## config.mk

```make
export PLATFORM = ihp-sg13g2
export DESIGN_NAME = hqm_rcfwl_gclk_iclk_qdivmon
export DESIGN_NICKNAME = d
export VERILOG_FILES = /design/src/rtl/hqm_rcfwl_gclk_qdivmon_pkg.sv /design/src/rtl/hqm_rcfwl_gclk_iclk_qdivmon_edet.sv /design/src/rtl/hqm_rcfwl_gclk_iclk_qdivmon.sv
export SDC_FILE = /design/constraint.sdc
export NUM_CORES = 1
export LEC_CHECK = 0
export BUFFER_PORTS_ARGS = -buffer_cell sg13g2_buf_1
export CORE_MARGIN = 30
export CORE_UTILIZATION = 45
export CTS_CLUSTER_DIAMETER = 80
export DETAILED_ROUTE_END_ITERATION = 10
export GPL_ROUTABILITY_DRIVEN = 0
export PLACE_DENSITY = 0.66
export REMOVE_ABC_BUFFERS = 1
export SKIP_CTS_REPAIR_TIMING = 1
export SYNTH_ARGS = -nofsm -noshare
export SYNTH_HDL_FRONTEND = slang
export SYNTH_SLANG_ARGS = --single-unit
```

## constraint.sdc

```tcl
create_clock -name clkin -period 2.8 [get_ports clkin]
set_input_delay 0.14 -clock clkin [delete_from_list [all_inputs] [get_ports clkin]]
set_output_delay 0.14 -clock clkin [all_outputs]
set_load 0.005 [all_outputs]
```

## src/rtl/hqm_rcfwl_gclk_qdivmon_pkg.sv

```systemverilog
// Shared types and helpers for the iclk quadrature divider monitor.
// Holds the FSM encoding, the minimum legal ratio and the hitl offset rule.
package hqm_rcfwl_gclk_qdivmon_pkg;

    typedef enum logic [1:0] {
        ST_IDLE   = 2'd0,
        ST_ACQ    = 2'd1,
        ST_LOCKED = 2'd2,
        ST_ERR    = 2'd3
    } qdivmon_state_t;

    localparam logic [3:0] RATIO_MIN = 4'd2;

    // Odd ratios in 50% mode time hitl from the falling edge,
    // which lands one clkin posedge later.
    function automatic logic [3:0] exp_offset(
        input logic [3:0] ratiom3,
        input logic       dutycyc_50p_en
    );
        logic [3:0] h;
        h = ratiom3 >> 1;
        if (ratiom3[0] & dutycyc_50p_en) begin
            return h + 4'd1;
        end
        return h;
    endfunction

endpackage

```

## src/rtl/hqm_rcfwl_gclk_iclk_qdivmon_edet.sv

```systemverilog
// Input sync register, rise detector and saturating interval counter.
// The counter restarts at 1 on a rise or an external restart request.
module hqm_rcfwl_gclk_iclk_qdivmon_edet
    import hqm_rcfwl_gclk_qdivmon_pkg::*;
#(
    parameter int CNT_W = 5
) (
    input  logic             clkin,
    input  logic             divrstb,
    input  logic             din,
    input  logic             clr,
    input  logic             restart,
    output logic             rise,
    output logic [CNT_W-1:0] cnt
);

    logic cur;
    logic prev;

    assign rise = cur & ~prev;

    always_ff @(posedge clkin or negedge divrstb) begin
        if (!divrstb) begin
            cur  <= 1'b0;
            prev <= 1'b0;
            cnt  <= '0;
        end else begin
            cur  <= din;
            prev <= cur;
            if (clr) begin
                cnt <= '0;
            end else if (rise || restart) begin
                cnt <= CNT_W'(1);
            end else if (cnt != '1) begin
                cnt <= cnt + CNT_W'(1);
            end
        end
    end

endmodule

```

## src/rtl/hqm_rcfwl_gclk_iclk_qdivmon.sv

```systemverilog
// Checker for the hith/hitl pulse pair of the iclk quadrature divider.
// Tracks lock, sticky period/phase errors and a saturating error count.
module hqm_rcfwl_gclk_iclk_qdivmon
    import hqm_rcfwl_gclk_qdivmon_pkg::*;
#(
    parameter int LOCK_CNT = 4,
    parameter int CNT_W    = 5,
    parameter int ERRC_W   = 8
) (
    input  logic              clkin,
    input  logic              divrstb,
    input  logic              hith,
    input  logic              hitl,
    input  logic [3:0]        ratiom3,
    input  logic              dutycyc_50p_en,
    input  logic              mon_en,
    input  logic              clr_err,
    output logic              locked,
    output logic              err_period,
    output logic              err_phase,
    output logic [1:0]        mon_state,
    output logic [CNT_W-1:0]  meas_period,
    output logic [ERRC_W-1:0] err_cnt
);

    localparam logic [3:0] LOCK_M1 = 4'(LOCK_CNT - 1);

    qdivmon_state_t    state;
    logic [3:0]        ratio_q;
    logic [3:0]        good_cnt;
    logic              meas_open;
    logic              hl_seen;
    logic              hl_bad;
    logic              hl_cur;
    logic              hl_prev;
    logic              hith_rise;
    logic              hitl_rise;
    logic              cnt_clr;
    logic [CNT_W-1:0]  cnt;
    logic [CNT_W-1:0]  p_ext;
    logic [CNT_W-1:0]  p2_ext;
    logic [CNT_W-1:0]  eo_ext;
    logic              hl_hit;
    logic              hl_seen_n;
    logic              hl_bad_n;
    logic              close;
    logic              tmo;
    logic              per_bad;
    logic              ph_bad;
    logic              bad;
    logic              good;
    logic              ratio_ok;
    logic              ratio_chg;
    logic [ERRC_W-1:0] err_base;

    assign cnt_clr = (state == ST_IDLE);

    hqm_rcfwl_gclk_iclk_qdivmon_edet #(
        .CNT_W (CNT_W)
    ) u_hith_edet (
        .clkin   (clkin),
        .divrstb (divrstb),
        .din     (hith),
        .clr     (cnt_clr),
        .restart (tmo),
        .rise    (hith_rise),
        .cnt     (cnt)
    );

    // hitl only needs its rise; its offset is read off the hith counter.
    always_ff @(posedge clkin or negedge divrstb) begin
        if (!divrstb) begin
            hl_cur  <= 1'b0;
            hl_prev <= 1'b0;
        end else begin
            hl_cur  <= hitl;
            hl_prev <= hl_cur;
        end
    end

    assign hitl_rise = hl_cur & ~hl_prev;

    assign p_ext  = CNT_W'(ratio_q);
    assign p2_ext = CNT_W'({ratio_q, 1'b0});
    assign eo_ext = CNT_W'(exp_offset(ratio_q, dutycyc_50p_en));

    assign ratio_ok  = (ratio_q >= RATIO_MIN);
    assign ratio_chg = (ratiom3 != ratio_q);

    // A hitl rise on the closing hith edge belongs to the closing period.
    assign hl_hit    = meas_open & hitl_rise;
    assign hl_seen_n = hl_seen | hl_hit;
    assign hl_bad_n  = hl_bad
                     | (hl_hit & (hl_seen | (cnt != eo_ext)));

    assign close   = meas_open & hith_rise;
    assign tmo     = meas_open & ~hith_rise & (cnt >= p2_ext);
    assign per_bad = (close & (cnt != p_ext)) | tmo;
    assign ph_bad  = close & ~(hl_seen_n & ~hl_bad_n);
    assign bad     = per_bad | ph_bad;
    assign good    = close & ~bad;

    assign err_base = clr_err ? '0 : err_cnt;

    always_ff @(posedge clkin or negedge divrstb) begin
        if (!divrstb) begin
            state       <= ST_IDLE;
            ratio_q     <= '0;
            good_cnt    <= '0;
            meas_open   <= 1'b0;
            hl_seen     <= 1'b0;
            hl_bad      <= 1'b0;
            err_period  <= 1'b0;
            err_phase   <= 1'b0;
            err_cnt     <= '0;
            meas_period <= '0;
        end else begin
            ratio_q <= ratiom3;
            if (close) begin
                meas_period <= cnt;
            end
            if (close || tmo) begin
                hl_seen <= 1'b0;
                hl_bad  <= 1'b0;
            end else if (hl_hit) begin
                hl_seen <= 1'b1;
                hl_bad  <= hl_bad_n;
            end
            if (clr_err) begin
                err_period <= 1'b0;
                err_phase  <= 1'b0;
                err_cnt    <= '0;
            end
            if (!mon_en) begin
                state     <= ST_IDLE;
                good_cnt  <= '0;
                meas_open <= 1'b0;
                hl_seen   <= 1'b0;
                hl_bad    <= 1'b0;
            end else begin
                unique case (state)
                    ST_IDLE: begin
                        if (ratio_ok) begin
                            state <= ST_ACQ;
                        end
                    end
                    ST_ACQ, ST_LOCKED: begin
                        if (!ratio_ok) begin
                            state     <= ST_IDLE;
                            good_cnt  <= '0;
                            meas_open <= 1'b0;
                            hl_seen   <= 1'b0;
                            hl_bad    <= 1'b0;
                        end else if (ratio_chg) begin
                            state     <= ST_ACQ;
                            good_cnt  <= '0;
                            meas_open <= 1'b0;
                            hl_seen   <= 1'b0;
                            hl_bad    <= 1'b0;
                        end else if (state == ST_ACQ) begin
                            if (!meas_open) begin
                                meas_open <= hith_rise;
                            end else if (bad) begin
                                good_cnt <= '0;
                            end else if (good) begin
                                good_cnt <= good_cnt + 4'd1;
                                if (good_cnt == LOCK_M1) begin
                                    state <= ST_LOCKED;
                                end
                            end
                        end else if (bad) begin
                            // A new error outranks a same-cycle clear.
                            state      <= ST_ERR;
                            err_period <= (err_period & ~clr_err)
                                        | per_bad;
                            err_phase  <= (err_phase & ~clr_err)
                                        | ph_bad;
                            err_cnt    <= (err_base == '1) ? err_base
                                        : err_base + ERRC_W'(1);
                        end
                    end
                    ST_ERR: begin
                        if (clr_err) begin
                            state     <= ST_ACQ;
                            good_cnt  <= '0;
                            meas_open <= 1'b0;
                            hl_seen   <= 1'b0;
                            hl_bad    <= 1'b0;
                        end
                    end
                    default: state <= ST_IDLE;
                endcase
            end
        end
    end

    assign locked    = (state == ST_LOCKED);
    assign mon_state = state;

endmodule

```

After elaboration in Yosys (flattened, before gate mapping)
Index checks and enable logic that the tools add are counted.
{"block": "word_totals", "regBits": 37, "inputBits": 11, "word_cells": 146}
{"block": "op_classes", "addsub": 4, "order_cmp": 2, "n_eq_ne": 19, "muxes": 70, "bitwise": 28, "reduce_logical": 8}
{"operator": "2-to-1 mux 8 bit", "n": 8}
{"operator": "2-to-1 mux 4 bit", "n": 10}
{"operator": "2-to-1 mux 1 bit", "n": 33}
{"operator": "!= test 6 bit, second input constant", "n": 5}
{"operator": "2-to-1 mux 2 bit", "n": 11}
{"operator": "2-to-1 mux 5 bit", "n": 3}
{"operator": "!= test 5 bit, second input constant", "n": 3}
{"operator": "AND 1 bit", "n": 14}
{"operator": "!= test 5 x 4 -> 1 bit", "n": 2}
{"operator": "adder 8 x 1 -> 8 bit, second input constant", "n": 1}
{"operator": "== test 8 bit, second input constant", "n": 1}
{"operator": "one-hot mux 4 bit (2 select lines)", "n": 1}
{"operator": "inverter 1 bit", "n": 7}
{"operator": "bitwise OR 1 bit", "n": 7}
{"operator": "AND reduction 7 bit", "n": 1}
{"operator": "one-hot mux 1 bit (2 select lines)", "n": 3}
{"operator": "one-hot mux 2 bit (3 select lines)", "n": 1}
{"operator": "adder 5 x 1 -> 5 bit, second input constant", "n": 1}
{"operator": ">= comparator 5 bit", "n": 1}
{"operator": "AND reduction 5 bit", "n": 1}
{"operator": "adder 3 x 1 -> 4 bit, second input constant", "n": 1}
{"operator": "adder 4 x 1 -> 4 bit, second input constant", "n": 1}
{"operator": "== test 2 bit, second input constant", "n": 2}
{"operator": "== test 4 x 2 -> 1 bit, second input constant", "n": 1}
{"operator": "11 further kinds", "n": 12}

Depth between registers and ports, before layout
Gate-level depths: netlist of run 1.
{"block": "depth", "depth_word": 22, "mapped_depth": 9}

Cells and area by module
From an unflattened synthesis of run 1, not the netlist that was laid out.
{"block": "hier_totals", "hier_cells": 263, "area_unflattened_um2": 4082.3}
{"mod": "hqm_rcfwl_gclk_iclk_qdivmon", "instances": 1, "cells_per_inst": 235, "area_per_inst_um2": 3541.6, "seq_area_each_um2": 1469.7}
{"mod": "hqm_rcfwl_gclk_iclk_qdivmon_edet", "instances": 1, "cells_per_inst": 28, "area_per_inst_um2": 540.7, "seq_area_each_um2": 342.9}

Least setup slack after synthesis of run 1
OpenSTA, ideal clock, no wires.
{"block": "synth_timing", "path_kind": "register to register", "start": "register ratio_q[1]", "end": "register err_cnt[6]", "setup_time_ns": 0.122, "arrival_ns": 1.324, "required_time_ns": 2.678, "slack_ns": 1.354, "path_stages_with_launch": 9, "period_less_slack_ns": 1.446, "path_cell_list": "dfrbpq_1 -> nand4_1 -> and4_1 -> nor4_2 -> or3_1 -> buf_4 -> a22oi_1 -> nor3_2 -> mux2_1"}
{"block": "synth_via", "elab_chain_cells": 18, "elab_cells_between_ends": 25, "cone_classes": "add/sub: 1; order compare: 2; eq/ne: 3; mux: 8; bitwise: 11"}
{"element": "start: declaration", "line": "hqm_rcfwl_gclk_iclk_qdivmon.sv:29", "text": "logic [3:0] ratio_q;"}
{"element": "start signal: assignment", "line": "hqm_rcfwl_gclk_iclk_qdivmon.sv:118", "text": "ratio_q <= ratiom3;"}
{"element": "adder 3 x 1 -> 4 bit", "line": "hqm_rcfwl_gclk_qdivmon_pkg.sv:23", "text": "return h + 4'd1;"}
{"element": "2-to-1 mux 4 bit", "line": "hqm_rcfwl_gclk_qdivmon_pkg.sv:22", "text": "if (ratiom3[0] & dutycyc_50p_en) begin"}
{"element": "2-to-1 mux 4 bit", "line": "hqm_rcfwl_gclk_qdivmon_pkg.sv:25", "text": "return h;"}
{"element": "!= test 5 x 4 -> 1 bit", "line": "hqm_rcfwl_gclk_iclk_qdivmon.sv:94", "text": "| (hl_hit & (hl_seen | (cnt != eo_ext)));"}
{"element": "bitwise OR 1 bit", "line": "hqm_rcfwl_gclk_iclk_qdivmon.sv:94"}
{"element": "AND 1 bit", "line": "hqm_rcfwl_gclk_iclk_qdivmon.sv:94"}
{"element": "bitwise OR 1 bit", "line": "hqm_rcfwl_gclk_iclk_qdivmon.sv:94"}
{"element": "inverter 1 bit", "line": "hqm_rcfwl_gclk_iclk_qdivmon.sv:99", "text": "assign ph_bad = close & ~(hl_seen_n & ~hl_bad_n);"}
{"element": "[... 2 more ...]"}
{"element": "AND 1 bit", "line": "hqm_rcfwl_gclk_iclk_qdivmon.sv:99"}
{"element": "bitwise OR 1 bit", "line": "hqm_rcfwl_gclk_iclk_qdivmon.sv:100", "text": "assign bad = per_bad | ph_bad;"}
{"element": "2-to-1 mux 8 bit", "line": "hqm_rcfwl_gclk_iclk_qdivmon.sv:171", "text": "end else if (bad) begin"}
{"element": "2-to-1 mux 8 bit", "line": "hqm_rcfwl_gclk_iclk_qdivmon.sv:160", "text": "end else if (state == ST_ACQ) begin"}
{"element": "2-to-1 mux 8 bit", "line": "hqm_rcfwl_gclk_iclk_qdivmon.sv:154", "text": "end else if (ratio_chg) begin"}
{"element": "2-to-1 mux 8 bit *", "line": "hqm_rcfwl_gclk_iclk_qdivmon.sv:148", "text": "if (!ratio_ok) begin"}
{"element": "2-to-1 mux 8 bit *", "line": "hqm_rcfwl_gclk_iclk_qdivmon.sv:141", "text": "unique case (state)"}
{"element": "2-to-1 mux 8 bit *", "line": "hqm_rcfwl_gclk_iclk_qdivmon.sv:134", "text": "if (!mon_en) begin"}
{"element": "end signal: assignment", "line": "hqm_rcfwl_gclk_iclk_qdivmon.sv:178", "text": "err_cnt <= (err_base == '1) ? err_base"}
{"element": "end: declaration", "line": "hqm_rcfwl_gclk_iclk_qdivmon.sv:23", "text": "output logic [ERRC_W-1:0] err_cnt"}
Every way passes the cells marked *; elsewhere a longest branch is shown, timed or not. The select of a mux whose other input is x is not followed.
A chain may end at the register's enable or synchronous reset.

Worst setup path in the final report of run 1
{"block": "layout_timing", "start": "input port ratiom3[1]", "end": "register good_cnt[1]"}
{"block": "layout_via", "elab_chain_cells": 5, "elab_cells_between_ends": 9, "cone_classes": "eq/ne: 4; mux: 4; reduce/logical: 1"}
{"element": "start: declaration", "line": "hqm_rcfwl_gclk_iclk_qdivmon.sv:14", "text": "input logic [3:0] ratiom3,"}
{"element": "!= test 4 bit *", "line": "hqm_rcfwl_gclk_iclk_qdivmon.sv:88", "text": "assign ratio_chg = (ratiom3 != ratio_q);"}
{"element": "2-to-1 mux 4 bit", "line": "hqm_rcfwl_gclk_iclk_qdivmon.sv:154"}
{"element": "2-to-1 mux 4 bit", "line": "hqm_rcfwl_gclk_iclk_qdivmon.sv:148"}
{"element": "one-hot mux 4 bit (2 select lines)", "line": "hqm_rcfwl_gclk_iclk_qdivmon.sv:141"}
{"element": "2-to-1 mux 4 bit", "line": "hqm_rcfwl_gclk_iclk_qdivmon.sv:134"}
{"element": "end signal: assignment", "line": "hqm_rcfwl_gclk_iclk_qdivmon.sv:166", "text": "good_cnt <= good_cnt + 4'd1;"}
{"element": "end: declaration", "line": "hqm_rcfwl_gclk_iclk_qdivmon.sv:30", "text": "logic [3:0] good_cnt;"}
Every way passes the cells marked *; elsewhere a longest branch is shown, timed or not.

==> flow_summary.toml, run 1 <==
[cells_and_area]
antenna_cells = 0
design_area_um2 = 4210
final_net_count = 296
fin_cells = 286
area_growth_pct = 10.5
fin_util = 0.507
drive_gt1_frac = 0.0524

[die]
start_util = 0.459
io_pins = 29
die_y_um = 152
taps = 0
num_rows = 24
die_w_um = 152
core_region_area_um2 = 8320
fp.dieArea_um2 = 23100

[clocking]
clock_sinks = 37
tritoncts.num_buffers = 9
clkSlewWorstSetupHoldPaths_ps = 40
clk_latency_ps = 230
ctsRootBufferMaster = "buf_4"
cts_tree = "built"
clk_path_buf_depth = 2
htree_levels = 3

[setup_path]
path_buf_inv = 2
critPathLaunch = "ratiom3[1]"
slowest_stage = "nor3_1"
endpoint_kind = "flop"
path_delay_family = "simple AND/OR/NAND/NOR gates"
critPathArrivalTime_ps = 1800
reg2reg_depth = 7
required_ps = 2910
cpMostUsedCell = "o21ai_1"
rr_startpoint = "ratio_q[2]$_DFF_PN0_"
r2r-end = "err_cnt[6]$_DFF_PN0_"
cp_cell_sequence = "dlygate4sd3_1, buf_1, xnor2_1, nand4_1, nor3_1, nor2_1, o21ai_1, or3_2, o21ai_1"
max_stage_delay_ps = 400
rrSetupSlack_ps = 1130
worstPathMaxFanout = 7
cp-start-kind = "primary input"
path_class = "primary input to flop"

[sta]
hold_violations = 0
slew_headroom = 0.833
fin_crit_sh = 0.605
finClkSkew_ps = 2.73
period_minus_slack_ps = 1690
rsz0062_at_grt = "no"
timing.fmax_mhz = 590
finalSetupTns_ps = 0
tightest_slew_ps = 418
drv_fanout = 0
setup_viol_count_final = 0
drv_slew = 0

[detailed_routing]
wl_metal4_um = 87
drtAntennaViolNets = 0
wl_metal2_mm = 3.67
wl_per_cell_um = 24.3
vias = 1730
wl_metal3_mm = 3.18
routed_wl_mm = 6.94
detail_route.vias_per_cell = 6.05
firstDrtPassIters = 4
drt_iter0_drc = 69
drc_errors = 0

[global_route]
grt_max_degree = 9
grt_pass1_wl_mm = 10.8
overflow = 0
antenna_found_initial = 0
grt.total_usage = 0.0410
grt_pass1_vias = 1769

[synthesis]
yosysSeqAreaShare = 0.475
synth_area_leader_cell = "dfrbpq_1"
yosys-top-cells-count = "dfrbpq_1 (37), o21ai_1 (21), inv_1 (19)"
netlist_area_um2 = 3820
yosysWarnings = 1
synth_top_area_share = 0.475
synthCells = 239
synth_top_flop_cell = "dfrbpq_1"
yosys.cell_count.top_type = "dfrbpq_1"
netlist_top_cells_area = "dfrbpq_1 (48%), o21ai_1 (5.0%), a21oi_1 (4.0%)"
synth_area_per_cell_um2 = 16.0
synth_cell_types = 33
ys_ff_latch = 37

[flow_run]
maxCapViolations = 0

[power_and_ir_drop]
p_per_area_nw_per_um2 = 244
peakVddDrop_uv = 2760
p_leak_nw = 273

[min_path]
min_to = "ratio_q[3]$_DFF_PN0_"
hold_depth = 1
min-delay-start = "ratiom3[3]"
hold_class = "primary input to flop"

[placement]
placed_cells = 269
io_buffers = 28
hpwl_mm = 5.45
placed_area_um2 = 3990

[run_status]
status = "finished, final reports clean"
==> cell type report <==
type / count / area (µm²)
Clock inverter: 3 / 16.3
Fill cell: 489 / 4100
Multi-Input combinational cell: 175 / 1790
Inverter: 19 / 103
Timing Repair Buffer: 43 / 357
Sequential cell: 37 / 1810
Clock buffer: 9 / 131
==> sequential cells by signal, indices dropped and copies added (netlist names) <==
register	count
hl_seen	1
meas_open	1
mon_state	2
meas_period	5
u_hith_edet.prev	1
err_phase	1
hl_cur	1
u_hith_edet.cur	1
hl_prev	1
good_cnt	4
err_cnt	8
err_period	1
hl_bad	1
u_hith_edet.cnt	5
ratio_q	4
==> how the worst max path moves through the flow <==
stage / end / slack (ps) / cells past startpoint
after floorplan: err_cnt[6]$_DFF_PN0_ / 1360 / 7
after global placement: err_cnt[6]$_DFF_PN0_ / 1180 / 7
after detailed placement: err_cnt[6]$_DFF_PN0_ / 1150 / 7
after CTS: err_cnt[6]$_DFF_PN0_ / 1130 / 7
after global routing: err_cnt[6]$_DFF_PN0_ / 990 / 7
final: good_cnt[1]$_DFFE_PN0P_ / 1110 / 9
==> metrics by stage <==
step | setup slack (ps) | total power (W) | hold WS [ps]
final | 1110 | 0.00103 | 22.1
after global routing | 987 | 0.00107 | 5.56
after CTS | 1130 | 0.00104 | -21.8
after detailed placement | 1150 | 0.000797 | 208
after global placement | 1180 | 0.000796 | 200
after floorplan | 1360 | 0.000771 | 172
==> cells by family after synthesis <==
logic type	share of synthesized area
xor+xnor	0.0418
flops	0.475
simple gates	0.265
buf+inv	0.0547
compound gates	0.144
mux	0.0190
==> power breakdown <==
part           switching (W)   total, W  internal [W]
sequential        0.00000815   0.000730      0.000722
clock               0.000117   0.000238      0.000121
combinational      0.0000361  0.0000624     0.0000262
total               0.000161    0.00103      0.000869
==> layout by cell type, fill, tap and decap left out, types with 6 or more instances in the layout <==
cell and count:
nand2_1 16, xnor2_1 6, buf_4 9, buf_1 38, nand2b_1 7, o21ai_1 21
inv_1 22, nor4_1 7, nor2b_1 10, and2_1 11, dfrbpq_1 37, a22oi_1 10
nor3_1 10, nand3_1 7, nor2_1 12, a21oi_1 17
==> per-layer routing <==
layer | GRT usage | share of wire | vias up
Metal1 | - | - | 965
Metal2 | 0.0986 | 0.53 | 753
Metal3 | 0.0688 | 0.46 | 12
Metal4 | 0 | 0.013 | 0
Metal5 | 0 | 0 | -
Note: power is estimated with default switching activity, not from simulation.
==> run 2: changes to the inputs <==
- clock period: 2.8 -> 1.6 ns (I/O delays scaled with it)
==> run 2 against run 1 <==
  * Worst hold slack improved by 87 ps
  * Sequential power increased by 75%
  * Sequential cell count unchanged
  * Worst setup slack got worse by 1000 ps
  * Global-route usage increased by 0.24 points
  * Cell area increased by 4.3%
  * Non-clock buffer count increased by 20
==> flow_summary.toml, run 2 (same netlist as run 1, synthesis figures left out) <==
[run_status]
status = "finished, final reports clean"

[detailed_routing]
routed_wl_mm = 7.19
drt_iter0_drc = 99
drtAntennaViolNets = 0
wl_per_cell_um = 23.5
vias = 1874
firstDrtPassIters = 4
drc_errors = 0
detail_route.vias_per_cell = 6.12

[cells_and_area]
drive_gt1_frac = 0.0850
final_net_count = 316
antenna_cells = 0
regMostFlops = "err_cnt"
final_common_cell = "buf_1"
area_growth_pct = 15.3
nFillCells = 479
design_area_um2 = 4400
layout_common_cells = "buf_1 (52), dfrbpq_1 (33), inv_1 (22)"
top_regs = "err_cnt x8, meas_period x5, u_hith_edet.cnt x5"
largest_register_ffs = 8

[power_and_ir_drop]
p_switching_w = 0.000292
seqPwrFrac = 0.701
peakVddDrop_uv = 4330
p_per_area_nw_per_um2 = 414
power_w = 0.00182
power_frac_clock = 0.232
comb_power_share = 0.066
p_sw_frac = 0.160
p_leak_nw = 262
p_int_w = 0.00153

[setup_path]
worstPathMaxFanout = 6
cp-start-kind = "flop"
required_ps = 1720
reg2reg_depth = 8
rr_startpoint = "ratio_q[2]$_DFF_PN0_"
path_class = "flop to flop"
rrSetupSlack_ps = 100
critPathArrivalTime_ps = 1620
critPathLaunch = "ratio_q[2]$_DFF_PN0_"
endpoint_kind = "flop"

[sta]
tightest_slew_ps = 240
slew_headroom = 0.904
drv_slew = 0
finClkSkew_ps = 5.32
timing.fmax_mhz = 665
finalSetupTns_ps = 0
hold_violations = 0
fin_crit_sh = 0.939
setup_viol_count_final = 0
drv_fanout = 0
period_minus_slack_ps = 1500

[min_path]
hold_depth = 3
min-delay-start = "mon_en"
hold_class = "primary input to flop"

[placement]
hpwl_mm = 5.64
io_buffers = 28
placed_area_um2 = 4080

[clocking]
ctsRootBufferMaster = "buf_4"
clkSlewWorstSetupHoldPaths_ps = 40
htree_levels = 3
clk_path_buf_depth = 2
clock_sinks = 37
tritoncts.num_buffers = 9
clk_latency_ps = 230
cts_tree = "built"

[die]
fp.dieArea_um2 = 23100
num_rows = 24
start_util = 0.459
core_region_area_um2 = 8320
die_y_um = 152
die_w_um = 152
taps = 0
io_pins = 29

[global_route]
grt.total_usage = 0.0435
grt_pass1_wl_mm = 11.6
grt_max_degree = 9
antenna_found_initial = 0
grt_pass1_vias = 1930
overflow = 0

[flow_run]
maxCapViolations = 0
## run 2: cell count changes in the layout (fill, tap and decap cells not counted), moves of 4 or more
cell	delta
dfrbpq_2	+4
buf_2	+5
dfrbpq_1	-4
buf_1	+14
## run 2: layer usage
metal   vias up  track usage  routed length, µm
Metal1     1005            -                  -
Metal2      836        0.103               3730
Metal3       33       0.0740               3330
Metal4        0            0                125
Metal5        -            0                  0
## run 2: path summary, 6_finish.rpt
path                                                   to
setup / recovery                     err_cnt[6]$_DFF_PN0_
hold reg to reg                         hl_prev$_DFF_PN0_
max in group asynchronous             err_phase$_DFF_PN0_
min in group asynchronous  u_hith_edet.cnt[3]$_DFFE_PN0P_
hold / removal                   mon_state[0]$_DFFE_PN0P_
setup reg to reg                     err_cnt[6]$_DFF_PN0_
## run 2: through the flow
| step | hold slack, ps | std cells | worst slack (ps) | utilization |
|---|---|---|---|---|
| finish | 109 | 306 | 97.4 | 0.529 |
| global route | 113 | 306 | -3.39 | 0.529 |
| CTS | -74.8 | 294 | 43.0 | 0.509 |
| detailed placement | 166 | 282 | 36.9 | 0.491 |
| global placement | 165 | 282 | 63.4 | 0.491 |
| floorplan | 112 | 231 | 158 | - |
## run 2: power groups by stage
stage	Clock [W]	Combinational [W]	Sequential [W]
after CTS	0.000433	0.000108	0.00128
after detailed placement	0	0.000107	0.00129
after floorplan	0	0.0000580	0.00129
after global placement	0	0.000106	0.00129
final	0.000423	0.000121	0.00128
after global routing	0.000465	0.000135	0.00128
## run 2: area by class of cell
class | count | area, µm² | area share
inverter | 19 | 103 | 0.0235
sequential | 37 | 1820 | 0.414
clock inverter | 3 | 16.3 | 0.00371
timing repair buffer | 63 | 521 | 0.118
clock buffer | 9 | 131 | 0.0297
multi-input combinational | 175 | 1810 | 0.411
## run 2: worst max-delay path, cell delays in order, from the launching register on
cell and delay, ps:
dfrbpq_2 210, nand4_1 120, buf_2 120, and4_1 100, nor4_2 160, or3_1 180
a22oi_1 150, nor3_2 150, mux2_1 190
==> run 3: changes to the inputs <==
- PLACE_DENSITY: 0.66 -> 0.65
- SYNTH_HIERARCHICAL: not set -> 1
==> run 3 against run 2 <==
  * Global-route usage is 0.21 points higher
  * Via count rose by 9.6%
  * Maximum frequency rose by 2.1%
  * Combinational power is 23% higher
  * Total power rose by 2.8%
  * Synthesized cell count increased by 10%
  * Sequential power hardly changed
  * Cell area grew 5.4%
  * Clock skew increased by 1.8 ps
  * Register-to-register slack gained 30 ps
  * Clock power up 2%
  * Critical path type unchanged
==> flow_summary.toml, run 3 <==
[run_status]
status = "finished, final reports clean"

[clocking]
clk_path_buf_depth = 2
clkSlewWorstSetupHoldPaths_ps = 40
cts_tree = "built"
htree_levels = 3
clk_latency_ps = 230
ctsRootBufferMaster = "buf_4"
clock_sinks = 37
tritoncts.num_buffers = 9

[synthesis]
ys_ff_latch = 37
synth_area_per_cell_um2 = 15.5
netlist_top_cells_area = "dfrbpq_1 (44%), a21oi_1 (4.2%), o21ai_1 (4.2%)"
synth_area_leader_cell = "dfrbpq_1"
synth_top_flop_cell = "dfrbpq_1"
yosys.cell_count.top_type = "dfrbpq_1"
synth_cell_types = 37
synthCells = 263
yosysSeqAreaShare = 0.444
yosysWarnings = 4
synth_top_area_share = 0.444
yosys-top-cells-count = "dfrbpq_1 (37), nand2_1 (23), inv_1 (20)"
netlist_area_um2 = 4080

[sta]
period_minus_slack_ps = 1470
drv_fanout = 0
finClkSkew_ps = 7.14
finalWorstSetupSlack_ps = 128
tightest_slew_ps = 231
rsz0062_at_grt = "no"
finalSetupTns_ps = 0
slew_headroom = 0.908
drv_slew = 0
timing.fmax_mhz = 679
fin_crit_sh = 0.920
hold_violations = 0
setup_viol_count_final = 0

[placement]
placed_area_um2 = 4340
dp_slack_ps = 76.8
hpwl_mm = 6.17
io_buffers = 28

[power_and_ir_drop]
p_leak_nw = 282
peakVddDrop_uv = 3390
p_per_area_nw_per_um2 = 404

[die]
start_util = 0.457
fp.dieArea_um2 = 24100
die_w_um = 155
taps = 0
core_region_area_um2 = 8940
die_y_um = 155
io_pins = 29
num_rows = 25

[detailed_routing]
drtAntennaViolNets = 0
routed_wl_mm = 7.81
detail_route.vias_per_cell = 6.26
drt_iter0_drc = 132
drc_errors = 0
vias = 2054
wl_per_cell_um = 23.8
firstDrtPassIters = 4

[cells_and_area]
top_regs = "err_cnt x8, meas_period x5, u_hith_edet/cnt x5"
final_net_count = 338
drive_gt1_frac = 0.0884
largest_register_ffs = 8
final_common_cell = "buf_1"
regMostFlops = "err_cnt"
design_area_um2 = 4630
antenna_cells = 0
area_growth_pct = 13.5
layout_common_cells = "buf_1 (52), dfrbpq_1 (33), nand2_1 (23)"
fin_util = 0.519

[global_route]
grt.total_usage = 0.0456
grt_pass1_vias = 1999
grt_pass1_wl_mm = 12.3
grt_max_degree = 9
overflow = 0
antenna_found_initial = 0

[setup_path]
endpoint_kind = "flop"
rrSetupSlack_ps = 130
path_class = "flop to flop"
worstPathMaxFanout = 7
critPathArrivalTime_ps = 1590
r2r-end = "mon_state[0]$_DFFE_PN0P_"
required_ps = 1720
rr_startpoint = "ratio_q[3]$_DFF_PN0_"
cp-start-kind = "flop"
reg2reg_depth = 7

[flow_run]
maxCapViolations = 0

[min_path]
hold_class = "primary input to async pin"
-- run 3: cell types whose count changed after synthesis, moves of 3 or more --
| cell | change |
|---|---|
| nand4_1 | +10 |
| a22oi_1 | -7 |
| nand2_1 | +7 |
| nor2_1 | +7 |
| nor2b_1 | -5 |
| a221oi_1 | +4 |
| nand3_1 | +4 |
| and2_1 | -3 |
| buf_1 | -3 |
| nor4_1 | -3 |
| or4_1 | +3 |
-- run 3: metal layers --
metal,vias to the layer above,wire [µm],part of all wire,GRT usage
Metal1,1093,-,-,-
Metal4,2,87,0.011,0
Metal2,934,4050,0.52,0.109
Metal5,-,4,0.00051,0
Metal3,25,3660,0.47,0.0762
-- run 3: worst max-delay path by stage --
stage	from	to	slack, ps	cells after the start
floorplan	u_hith_edet/cnt[2]$_DFFE_PN0P_	good_cnt[0]$_DFFE_PN0P_	120	7
global placement	ratio_q[2]$_DFF_PN0_	mon_state[0]$_DFFE_PN0P_	100	8
detailed placement	ratio_q[1]$_DFF_PN0_	good_cnt[3]$_DFFE_PN0P_	80	8
CTS	ratio_q[1]$_DFF_PN0_	good_cnt[3]$_DFFE_PN0P_	70	8
global route	ratio_q[3]$_DFF_PN0_	mon_state[0]$_DFFE_PN0P_	0.6	7
finish	ratio_q[3]$_DFF_PN0_	mon_state[0]$_DFFE_PN0P_	130	7
-- run 3: kinds of logic after synthesis --
group / share of synthesized area
flops: 0.444
xor+xnor: 0.0391
mux: 0.0178
buf+inv: 0.0600
compound gates: 0.134
simple gates: 0.305
-- run 3: area by class of cell --
class,instances,area [µm²]
fillers,542,4300
multi-input cells,198,2040
flip-flops and latches,37,1820
repair buffers,60,508
clock buffers,9,131
inverters,21,122
clock inverters,3,16.3
-- run 3: stage by stage --
step | power (W) | hold WS, ps | instances
floorplan | 0.00139 | 112 | 256
global placement | 0.00144 | 165 | 309
detailed placement | 0.00144 | 164 | 309
CTS | 0.00188 | -82.1 | 321
global route | 0.00195 | 144 | 328
finish | 0.00187 | 154 | 328
-- run 3: worst max-delay path, stage by stage, from the launching register on --
cell and delay (ps):
dfrbpq_1 270, or3_1 190, nand4_1 220, or4_1 220, a21oi_1 90, a221oi_1 120, o21ai_1 80, mux2_1 180
-- run 3: report_power, final --
group	switching (W)	internal, W
clock network	0.000220	0.000212
registers	0.0000205	0.00127
logic	0.0000814	0.0000675
